--- src/rtl/mod_n_down_if.sv ---
// Control/status bundle for the mod-N down counter: the master drives
// en/load/load_val, and the counter (slave) returns out/tc/wraps/done.
interface mod_n_down_if #(
    parameter int unsigned N = 17,
    parameter int unsigned W = $clog2(N)
);
    logic         en;
    logic         load;
    logic [W-1:0] load_val;
    logic [W-1:0] out;
    logic         tc;
    logic [7:0]   wraps;
    logic         done;

    modport master (
        output en, load, load_val,
        input  out, tc, wraps, done
    );

    modport slave (
        input  en, load, load_val,
        output out, tc, wraps, done
    );
endinterface

--- src/rtl/mod_n_down.sv ---
// Modulo-N down counter (N-1 .. 0, wrap) with load clamp, tc pulse and wrap count.
// Define MOD_N_DOWN_ONESHOT_EN to stop at 0 and raise done instead of wrapping.
module mod_n_down #(
    parameter int unsigned N = 17,
    parameter int unsigned W = $clog2(N)
) (
    input  logic        clk,
    input  logic        rst,
    mod_n_down_if.slave bus
);
    localparam logic [W-1:0] MAX = W'(N - 1);

    logic [W-1:0] cnt_q, cnt_d;
    logic         tc_q, tc_d;
    logic [7:0]   wraps_q, wraps_d;
    logic [W-1:0] load_cnt;

    // Out-of-range loads clamp to the top of the count range.
    assign load_cnt = (bus.load_val > MAX) ? MAX : bus.load_val;

`ifdef MOD_N_DOWN_ONESHOT_EN
    typedef enum logic {
        ST_COUNT,
        ST_HALT
    } state_t;

    state_t state_q, state_d;

    always_ff @(posedge clk or posedge rst) begin
        if (rst) begin
            state_q <= ST_COUNT;
        end else begin
            state_q <= state_d;
        end
    end

    assign bus.done = (state_q == ST_HALT);
`else
    assign bus.done = 1'b0;
`endif

    always_ff @(posedge clk or posedge rst) begin
        if (rst) begin
            cnt_q   <= MAX;
            tc_q    <= 1'b0;
            wraps_q <= '0;
        end else begin
            cnt_q   <= cnt_d;
            tc_q    <= tc_d;
            wraps_q <= wraps_d;
        end
    end

    always_comb begin
        cnt_d   = cnt_q;
        tc_d    = 1'b0;
        wraps_d = wraps_q;
`ifdef MOD_N_DOWN_ONESHOT_EN
        state_d = state_q;
`endif
        if (bus.load) begin
            cnt_d = load_cnt;
`ifdef MOD_N_DOWN_ONESHOT_EN
            state_d = ST_COUNT;
`endif
        end else if (bus.en) begin
`ifdef MOD_N_DOWN_ONESHOT_EN
            // Halted: count sits at 0 until a load or reset.
            if (state_q == ST_COUNT) begin
                if (cnt_q == '0) begin
                    tc_d    = 1'b1;
                    wraps_d = wraps_q + 8'd1;
                    state_d = ST_HALT;
                end else begin
                    cnt_d = cnt_q - W'(1);
                end
            end
`else
            if (cnt_q == '0) begin
                cnt_d   = MAX;
                tc_d    = 1'b1;
                wraps_d = wraps_q + 8'd1;
            end else begin
                cnt_d = cnt_q - W'(1);
            end
`endif
        end
    end

    assign bus.out   = cnt_q;
    assign bus.tc    = tc_q;
    assign bus.wraps = wraps_q;

    a_out_in_range : assert property (@(posedge clk) cnt_q <= MAX);
    a_tc_single    : assert property (@(posedge clk) disable iff (rst) tc_q |=> !tc_q);
endmodule
--- src/flat_wrapper.sv ---
// flat-port wrapper written by rule: the top's interface ports become plain ports
module mod_n_down_flat 
#(
    parameter int unsigned N = 17,
    parameter int unsigned W = $clog2(N)
)
  (clk, rst, bus_en, bus_load, bus_load_val, bus_out, bus_tc, bus_wraps, bus_done);
  mod_n_down_if #(.N(N), .W(W)) bus_i ();
  input  logic clk;
  input  logic rst;
  input wire logic [$bits(bus_i.en)-1:0] bus_en;
  input wire logic [$bits(bus_i.load)-1:0] bus_load;
  input wire logic [$bits(bus_i.load_val)-1:0] bus_load_val;
  output wire logic [$bits(bus_i.out)-1:0] bus_out;
  output wire logic [$bits(bus_i.tc)-1:0] bus_tc;
  output wire logic [$bits(bus_i.wraps)-1:0] bus_wraps;
  output wire logic [$bits(bus_i.done)-1:0] bus_done;
  assign bus_i.en = bus_en;
  assign bus_i.load = bus_load;
  assign bus_i.load_val = bus_load_val;
  assign bus_out = bus_i.out;
  assign bus_tc = bus_i.tc;
  assign bus_wraps = bus_i.wraps;
  assign bus_done = bus_i.done;
  mod_n_down #(.N(N), .W(W)) u_core (.clk(clk), .rst(rst), .bus(bus_i));
endmodule
--- config.mk ---
export PLATFORM = ihp-sg13g2
export DESIGN_NAME = mod_n_down_flat
export DESIGN_NICKNAME = d
export VERILOG_FILES = /design/src/rtl/mod_n_down_if.sv /design/src/rtl/mod_n_down.sv /design/src/flat_wrapper.sv
export SDC_FILE = /design/constraint.sdc
export NUM_CORES = 1
export LEC_CHECK = 0
export BUFFER_PORTS_ARGS = -buffer_cell sg13g2_buf_2
export CORE_MARGIN = 20
export CORE_UTILIZATION = 25
export DETAILED_ROUTE_END_ITERATION = 8
export SLEW_MARGIN = 5
export SYNTH_ARGS = -nofsm -noshare
export SYNTH_HDL_FRONTEND = slang
export SYNTH_SLANG_ARGS = --single-unit
--- constraint.sdc ---
create_clock -name clk -period 1.1 [get_ports clk]
set_input_delay 0.165 -clock clk [delete_from_list [all_inputs] [get_ports clk]]
set_output_delay 0.165 -clock clk [all_outputs]
set_load 0.01 [all_outputs]
==> results by group, run 1 <==
Layout
  – Fill cells: 307
  – Area grow syn2layout: 24.19%
  – Share of cells above drive strength 1: 31.31%
  – Final instance area: 0.001528 mm²
  – Diode count: 0
  – Nets: 110

STA
  – Setup_tns: 0 ps
  – Slew at the pin closest to its max-slew limit: 222.8 ps
  – Clk_skew: 4.737 ps
  – Pins over their fanout limit: 0
  – Crit share post-route: 90.50%
  – Slew Limit Headroom: 91.12%
  – Achievable Freq: 1005 MHz
  – Unrepaired setup endpoints after global routing: no
  – Min Tclk post-route: 995.5 ps
  – Final hold violations: 0
  – Max-slew violation count: 0
  – # setup viols final: 0

Route
  – DR iter-0 viols: 51
  – Final Routed Wirelength: 2.377 mm
  – Vias: 552
  – Post-route ant nets: 0
  – DR DRC count: 0
  – Vias per Instance: 5.576
  – Routed len/inst: 24.01 µm
  – Drt pass-1 iters: 4

Synth
  – Synthesized Nets: 76
  – Post-Syn Area: 0.001230 mm²
  – Synthesized area per cell: 18.36 µm²
  – Main flop type after synthesis: dfrbpq_1
  – Xor and xnor area share after synthesis: 10.62%
  – Commonest cells in the netlist: 14 x dfrbpq_1, 8 x xnor2_1, 6 x nand2_1, 6 x o21ai_1, 5 x inv_1
  – Area share of and/or/nand/nor cells after synthesis: 20.21%
  – #FFs+latches synth: 14
  – Yosys warns: 1
  – Post-synth top area share: 55.75%
  – Gate count after technology mapping: 67
  – Synth top area cells: dfrbpq_1 56%, xnor2_1 9.4%, o21ai_1 4.4%
  – Cell variety after synth: 24
  – Multiplexer share of the synthesized area: 1.622%
  – Leading area contributor after synthesis: dfrbpq_1
  – Cell with the most instances after synthesis: dfrbpq_1
  – Post-synthesis compound-gate area fraction: 8.407%
  – Sequential area share after synthesis: 55.75%
  – Main combinational cell family by area after synthesis: simple AND/OR/NAND/NOR gates

Power and ir drop
  – Share of power burned in registers: 66.7%
  – Combinational share of power: 17.4%
  – P_leak: 189.0 nW
  – P_int: 0.9987 mW
  – Clk network pwr share: 15.9%
  – Maximum VDD drop: 6.534 mV
  – Sw Pwr: 0.2501 mW
  – Power per cell area: 817.6 mW/mm²
  – Sw Share: 20.03%

Clock tree
  – Sink Count: 14
  – Clock Path Buffers: 2
  – CTS tree: built
  – CTS H-tree lvls: 1
  – Root buf cell: buf_4
  – Clk slew on worst S/H paths: 50 ps
  – Inserted Clock Buffers: 3
  – Clock latency at the later pin of the worst-skew pair: 170 ps

Place
  – Port bufs: 22
  – Final Wtd Congestion: 0.5030
  – HPWL Detailed: 1.914 mm
  – Placed Area: 0.001468 mm²

Critical path
  – CP Data Required Time: 1160 ps
  – Crit path launch type: flop
  – CP peak stage delay: 240 ps
  – Reg2reg setup slack: 100 ps
  – Slowest cell on the critical path: dfrbpq_1
  – Kind of critical path: reg2reg
  – Crit path max fanout: 6
  – R2R depth: 6
  – Worst Setup SP: u_core.bus.out[4]$_DFFE_PP1P_
  – Critical path arrival: 1050 ps
  – Reg2Reg Launch Point: u_core.bus.out[4]$_DFFE_PP1P_
  – R2R Path End: u_core.bus.wraps[2]$_DFFE_PP0P_
  – Crit path capture type: flop
  – Crit path cell chain: nand2b_1 -> nor4_2 -> buf_2 -> buf_1 -> nand2_1 -> xnor2_1

Die
  – Core Area: 0.004473 mm²
  – I/O pin count: 24
  – Tap cells: 0
  – Full die area: 0.01213 mm²
  – Die Y-Extent: 110.1 µm
  – Starting density of the core: 27.51%
  – Rows: 17
  – Die Wd: 110.1 µm

Job
  – Max-capacitance violation count: 0

Global route
  – Tot GR Track Use: 2.778%
  – Number of global-route vias before repair: 552
  – Largest net degree at the start of global routing: 9
  – First-pass GRT wire length: 3.636 mm
  – Total grt overflow: 0
  – Initial antenna violation count: 0

Worst hold path
  – Worst hold start: bus_load_val[0]
  – Hold Path Depth: 3
  – Min-Delay Path Class: in2reg
  – Hold EP: u_core.bus.out[0]$_DFFE_PP0P_

Status
  – Status: finished, final reports clean
## layout make-up
type	count	area [µm²]	area share (%)
clock buffer	3	43.55	2.850
inverter	5	27.22	1.781
multi-input combinational	46	502.6	32.90
sequential	14	685.8	44.89
tie	1	7.258	0.4751
timing repair buffer	30	261.3	17.10
## power by group through the flow
stage                     sequential [mW]  clock, mW  combinational [mW]
final                               0.833      0.199               0.218
after global routing                0.845      0.221               0.237
after CTS                           0.833      0.209               0.217
after detailed placement            0.843          0               0.217
after global placement              0.840          0               0.215
after floorplan                     0.853          0               0.101
## per-layer routing
layer   global-route usage (%)  vias to the layer above  wire length [µm]
Metal5                       0                        -                 0
Metal4                       0                        0                20
Metal3                   4.237                       10              1096
Metal2                   7.266                      241              1260
Metal1                       -                      301                 -
## kinds of logic after synthesis
family | count (synthesis)
flip-flops | 14
AO/OA/AOI/OAI | 11
AND/OR/NAND/NOR | 25
buffers and inverters | 6
other | 1
XOR/XNOR | 9
multiplexers | 1
## cells in the final DEF (no fill, tap or decap)
cell       n
or4_1      1
nand3_1    2
o21ai_1    6
mux2_2     1
nand2b_1   2
and2_1     3
buf_1      6
buf_4      3
a21o_1     1
inv_1      5
buf_2     24
dfrbpq_1  14
or2_2      1
nor2b_1    2
a21oi_1    4
nand2b_2   1
nand2_1    6
xor2_1     1
and3_1     1
nor4_1     1
xnor2_1    8
tielo      1
nor2_1     1
nand4_1    2
nor3_1     1
nor4_2     1
## how the worst max path moves through the flow
stage / to / cells after the start
final: u_core.bus.wraps[2]$_DFFE_PP0P_ / 6
after floorplan: u_core.bus.wraps[5]$_DFFE_PP0P_ / 4
after detailed placement: u_core.bus.wraps[1]$_DFFE_PP0P_ / 5
after CTS: u_core.bus.wraps[1]$_DFFE_PP0P_ / 5
after global routing: u_core.bus.wraps[3]$_DFFE_PP0P_ / 6
after global placement: u_core.bus.wraps[3]$_DFFE_PP0P_ / 5
## worst max-delay path, delay by kind of cell, from the launching register on
family	cells	cell delay [ps]
simple gates	3	300
buf+inv	2	250
xor+xnor	1	90
flops	1	240
## sequential cells by signal (all words and copies together), names as in the netlist
register,cells
u_core.bus.out,5
u_core.bus.tc,1
u_core.bus.wraps,8
## metrics by stage
step	power [mW]	utilization (%)	hold slack, ps	setup WS [ps]	std cells
after floorplan	0.9539	-	245.9	50.58	67
after global placement	1.054	32.82	272.2	93.19	94
after detailed placement	1.060	32.82	271.6	40.53	94
after CTS	1.259	33.79	142.3	25.59	97
after global routing	1.303	34.16	147.1	30.19	99
final	1.249	34.16	147.9	104.5	99
## what timing repair did
action	in CTS	in global routing
resized for setup	0	0
setup buffers	0	2
hold endpoints to repair	0	0
endpoints found under the setup margin	0	5
hold buffers	0	0
No activity file was read; power rests on OpenSTA's default activity.
==> run 2: changes to the inputs <==
Settings changed: CORE_MARGIN 20 to default.
==> run 2 against run 1 <==
Compared with the run above:
- sequential share of layout area decreased by 0.15 points
- setup slack worse by 37 ps
- non-clock buffer count is 1 lower
- worst hold slack about the same
- maximum frequency down 3.6%
- first-iteration DRC count is 69% lower
- clock-buffer cell count stayed put
- cell count down 1.0%
- die area down 8.9%
- register-to-register slack lost 40 ps
- via count fell by 2.9%
==> results by group, run 2 (synthesized netlist as in run 1, its figures left out) <==
Global route
  – Initial antenna violation count: 0
  – Total grt overflow: 0
  – First-pass GRT wire length: 3.535 mm
  – Tot GR Track Use: 2.979%
  – Largest net degree at the start of global routing: 9
  – Number of global-route vias before repair: 585

Critical path
  – Crit path cell chain: or2_2 -> nor4_2 -> buf_2 -> buf_1 -> nand3_1 -> xnor2_1
  – Crit path capture type: flop
  – Crit path max fanout: 7
  – Slowest cell on the critical path: dfrbpq_1
  – CP Data Required Time: 1160 ps
  – Crit path launch type: flop
  – Kind of critical path: reg2reg
  – CP peak stage delay: 200 ps
  – Critical path arrival: 1090 ps

Layout
  – Diode count: 0
  – Share of cells above drive strength 1: 32.65%
  – Max reg flops: 8
  – Nets: 109
  – Area grow syn2layout: 24.93%
  – Most frequent cells in the layout: 23 x buf_2, 13 x dfrbpq_1, 8 x xnor2_1, 6 x nand2_1, 6 x o21ai_1
  – Most common cell after layout, fill and taps aside: buf_2

STA
  – Pins over their fanout limit: 0
  – Crit share post-route: 93.90%
  – Clk_skew: 3.544 ps
  – Final worst setup slack: 67.05 ps
  – Unrepaired setup endpoints after global routing: no
  – Slew at the pin closest to its max-slew limit: 232.8 ps
  – Min Tclk post-route: 1033 ps
  – Slew Limit Headroom: 90.71%
  – Achievable Freq: 968.1 MHz
  – # setup viols final: 0
  – Max-slew violation count: 0
  – Final hold violations: 0
  – Setup_tns: 0 ps

Clock tree
  – Clock Path Buffers: 2
  – CTS H-tree lvls: 1
  – CTS tree: built
  – Clk slew on worst S/H paths: 50 ps
  – Inserted Clock Buffers: 3
  – Root buf cell: buf_4
  – # hold bufs at CTS: 0
  – Clock latency at the later pin of the worst-skew pair: 180 ps
  – Sink Count: 14

Die
  – I/O pin count: 24
  – Full die area: 0.01106 mm²
  – Die Y-Extent: 105.1 µm
  – Starting density of the core: 25.98%
  – Rows: 18
  – Die Wd: 105.1 µm
  – Tap cells: 0
  – Core Area: 0.004736 mm²

Worst hold path
  – Min-Delay Path Class: in2reg

Place
  – Port bufs: 22
  – Place WS: 18.71 ps
  – HPWL Detailed: 1.751 mm
  – Final Wtd Congestion: 0.4739

Route
  – Metal3 Wirelength: 1.003 mm
  – Metal2 WL: 1.235 mm
  – Final Routed Wirelength: 2.252 mm
  – Vias: 536
  – DR DRC count: 0
  – Drt pass-1 iters: 4
  – Routed wl Metal4: 13 µm
  – Routed len/inst: 22.98 µm
  – DR iter-0 viols: 16
  – Post-route ant nets: 0
  – Vias per Instance: 5.469

Power and ir drop
  – Maximum VDD drop: 2.264 mV
  – Sw Pwr: 0.2510 mW
  – P_int: 0.9997 mW
  – Power, Total: 1.251 mW
  – P_leak: 204.9 nW
  – Share of power burned in registers: 67.0%
  – Combinational share of power: 16.6%
  – Power per cell area: 814.0 mW/mm²
  – Clk network pwr share: 16.4%
  – Sw Share: 20.07%

Status
  – Status: finished, final reports clean

Job
  – Max-capacitance violation count: 0
==> run 2: critical path: cells and delay by family (launching register included) <==
kind | cells | cell delay (ps)
xor gates and xnor gates | 1 | 110
buffers and inverters | 2 | 210
DFF | 1 | 200
and+or+nand+nor | 3 | 390
==> run 2: power groups by stage <==
stage / Combinational [mW] / Sequential (mW) / Clock [mW]
global placement: 0.207 / 0.846 / 0
detailed placement: 0.208 / 0.848 / 0
floorplan: 0.101 / 0.853 / 0
global route: 0.231 / 0.847 / 0.223
finish: 0.208 / 0.838 / 0.205
CTS: 0.210 / 0.838 / 0.212
==> run 2: final timing paths <==
| check | startpoint | endpoint | slack, ps | depth (start not counted) |
|---|---|---|---|---|
| max in group asynchronous | rst | u_core.bus.wraps[6]$_DFFE_PP0P_ | 600 | 3 |
| hold reg to reg | u_core.bus.wraps[7]$_DFFE_PP0P_ | u_core.bus.wraps[7]$_DFFE_PP0P_ | 280 | 1 |
| setup reg to reg | u_core.bus.out[3]$_DFFE_PP0P_ | u_core.bus.wraps[4]$_DFFE_PP0P_ | 70 | 6 |
| setup / recovery | u_core.bus.out[3]$_DFFE_PP0P_ | u_core.bus.wraps[4]$_DFFE_PP0P_ | 70 | 6 |
| hold / removal | bus_load_val[0] | u_core.bus.out[0]$_DFFE_PP0P_ | 150 | 3 |
| min in group asynchronous | rst | u_core.bus.out[4]$_DFFE_PP1P_ | 380 | 2 |
==> run 2: repair_timing <==
action	in CTS	in global routing
setup buffers	0	3
pin swaps	1	1
endpoints found under the setup margin	1	7
gates resized for setup	0	1
==> run 2: layer usage <==
| layer | track usage, % | share of wire [%] | vias to the layer above |
|---|---|---|---|
| Metal5 | 0 | 0 | - |
| Metal3 | 4.556 | 45 | 4 |
| Metal4 | 0 | 0.58 | 0 |
| Metal1 | - | - | 299 |
| Metal2 | 7.775 | 55 | 233 |
==> run 2: stage by stage <==
stage	instance area (µm²)	instances	hold slack, ps	utilization [%]
floorplan	1230	67	245.9	-
global placement	1468	92	270.3	31.00
detailed placement	1468	92	274.6	31.00
CTS	1511	95	145.2	31.92
global route	1537	98	143.2	32.45
finish	1537	98	147.8	32.45
==> run 2: cell type report <==
type | instances | area (µm²)
timing repair buffer | 29 | 268.5
multi-input combinational | 46 | 502.6
tie | 1 | 7.258
clock buffer | 3 | 43.55
inverter | 5 | 27.22
sequential | 14 | 687.7
fill | 327 | 3199
==> run 3: changes to the inputs <==
Settings changed: CELL_PAD_IN_SITES_DETAIL_PLACEMENT from default to 0, CELL_PAD_IN_SITES_GLOBAL_PLACEMENT from default to 1, CORE_MARGIN from default to 18, PLACE_DENSITY_LB_ADDON from default to 0.1.
==> run 3 against run 2 <==
Compared with the run above:
- global-route usage is 0.27 points higher
- register-to-register slack better by 60 ps
- maximum frequency is 6.7% higher
- power is 0.67% higher
- worst hold slack worse by 4.4 ps
- utilization is 0.42 points higher
- clock power hardly changed
- non-clock buffer count is 3 higher
- setup slack better by 65 ps
- clock-buffer cell count stayed put
- die area is 1.9% higher
- critical path type unchanged
- largest cell class unchanged
- largest power group unchanged
- highest routed layer unchanged
==> results by group, run 3 (synthesized netlist as in run 1, its figures left out) <==
Status
  – Status: finished, final reports clean

Die
  – Tap cells: 0
  – Rows: 18
  – Die Y-Extent: 106.1 µm
  – Core Area: 0.004736 mm²
  – Die Wd: 106.1 µm
  – Full die area: 0.01127 mm²
  – Starting density of the core: 25.98%
  – I/O pin count: 24

Job
  – Max-capacitance violation count: 0

STA
  – Slew at the pin closest to its max-slew limit: 233.4 ps
  – Final hold violations: 0
  – # setup viols final: 0
  – Crit share post-route: 88.00%
  – Pins over their fanout limit: 0
  – Unrepaired setup endpoints after global routing: no
  – Min Tclk post-route: 968.0 ps
  – Slew Limit Headroom: 90.69%
  – Max-slew violation count: 0
  – Clk_skew: 2.672 ps
  – Final worst setup slack: 132.0 ps
  – Setup_tns: 0 ps
  – Achievable Freq: 1033 MHz

Global route
  – Largest net degree at the start of global routing: 9
  – GR Metal2 Demand/Resource: 7.438%
  – Number of global-route vias before repair: 623
  – Initial antenna violation count: 0
  – Metal3 GRT Util: 5.737%
  – Total grt overflow: 0
  – Global route hottest layer: Metal2
  – First-pass GRT wire length: 3.830 mm
  – Metal4 Resource Use GR: 0%
  – Tot GR Track Use: 3.248%

Route
  – Post-route ant nets: 0
  – Final Routed Wirelength: 2.429 mm
  – DR iter-0 viols: 10
  – Vias per Instance: 5.485
  – Vias: 554
  – Drt pass-1 iters: 4
  – DR DRC count: 0
  – Routed len/inst: 24.05 µm

Critical path
  – CP peak stage delay: 180 ps
  – R2R depth: 6
  – R2R Path End: u_core.bus.wraps[1]$_DFFE_PP0P_
  – Worst path bufs/invs: 2
  – Crit path cell chain: or2_2 -> nor4_2 -> buf_2 -> buf_1 -> nand2_1 -> xnor2_1
  – Reg2reg setup slack: 130 ps
  – Crit path max fanout: 7
  – Crit path capture type: flop
  – Kind of critical path: reg2reg
  – CP Data Required Time: 1160 ps
  – Crit path launch type: flop
  – Slowest cell on the critical path: dfrbpq_1
  – Critical path arrival: 1030 ps
  – Top Family by Delay on Critical Path: simple AND/OR/NAND/NOR gates
  – Reg2Reg Launch Point: u_core.bus.out[2]$_DFFE_PP0P_

Place
  – Place WS: 43.06 ps
  – Final Wtd Congestion: 0.4757
  – Port bufs: 22
  – HPWL Detailed: 1.949 mm

Clock tree
  – CTS tree: built
  – PostCTS Resize Cnt: 0
  – Clk slew on worst S/H paths: 50 ps
  – Clock latency at the later pin of the worst-skew pair: 170 ps
  – Root buf cell: buf_4
  – CTS H-tree lvls: 1
  – Clock Path Buffers: 2
  – Sink Count: 14
  – Inserted Clock Buffers: 3

Power and ir drop
  – Maximum VDD drop: 4.217 mV
  – Power per cell area: 808.9 mW/mm²
  – P_leak: 202.4 nW

Worst hold path
  – Min-Delay Path Class: in2reg
  – Hold Path Depth: 3
  – Hold EP: u_core.bus.out[1]$_DFFE_PP0P_
  – Worst hold start: bus_load_val[1]

Layout
  – Nets: 112
  – Max reg flops: 8
  – Share of cells above drive strength 1: 30.69%
  – Area grow syn2layout: 26.55%
  – Fill cells: 333
  – Most common cell after layout, fill and taps aside: buf_2
  – Diode count: 0
  – Most frequent cells in the layout: 23 x buf_2, 14 x dfrbpq_1, 8 x xnor2_1, 8 x buf_1
==> run 3: how the worst max path moves through the flow <==
stage,start,to,slack (ps),cells after the start
finish,u_core.bus.out[2]$_DFFE_PP0P_,u_core.bus.wraps[1]$_DFFE_PP0P_,130,6
global placement,bus_load,u_core.bus.wraps[1]$_DFFE_PP0P_,80,6
floorplan,u_core.bus.out[0]$_DFFE_PP0P_,u_core.bus.wraps[5]$_DFFE_PP0P_,50,4
global route,u_core.bus.out[2]$_DFFE_PP0P_,u_core.bus.wraps[5]$_DFFE_PP0P_,60,5
detailed placement,u_core.bus.out[2]$_DFFE_PP0P_,u_core.bus.wraps[1]$_DFFE_PP0P_,40,5
CTS,u_core.bus.out[0]$_DFFE_PP0P_,u_core.bus.wraps[5]$_DFFE_PP0P_,30,4
==> run 3: cell type report <==
cell class              instances  area [µm²]  area share (%)
clock buffers                   3       43.55           2.797
inverters                       5       27.22           1.748
multi-input cells              46       502.6           32.28
flip-flops and latches         14       685.8           44.06
tie cells                       1       7.258          0.4662
repair buffers                 32       290.3           18.65
==> run 3: where the power goes <==
| part | internal (mW) | total [mW] | switching [mW] |
|---|---|---|---|
| Clock | 0.101 | 0.203 | 0.102 |
| Combinational | 0.115 | 0.228 | 0.112 |
| Sequential | 0.788 | 0.829 | 0.0409 |
| Total | 1.00 | 1.26 | 0.255 |
==> run 3: tightest hold or removal path, delay by kind of cell <==
family,cells,cell delay (ps)
AO/OA/AOI/OAI,1,40
buffers and inverters,1,60
AND/OR/NAND/NOR,1,30
==> run 3: through the flow <==
stage	power (mW)	hold slack (ps)	util (%)	std cells	cell area [µm²]
4_1_cts	1.276	138.5	32.68	100	1548
6_report	1.259	143.4	32.87	101	1557
3_5_place_dp	1.070	276.6	31.76	97	1504
2_1_floorplan	0.9539	245.9	-	67	1230
5_1_grt	1.329	134.8	32.87	101	1557
3_3_place_gp	1.072	274.6	31.76	97	1504
==> run 3: timing repair <==
item,4_1_cts,5_1_grt
hold buffers,0,0
setup endpoints to repair,0,6
setup buffers,0,1
==> run 3: layer usage <==
metal	vias to the layer above	wire [µm]
Metal1	305	-
Metal2	247	1235
Metal3	2	1191
Metal4	0	2
Metal5	-	0
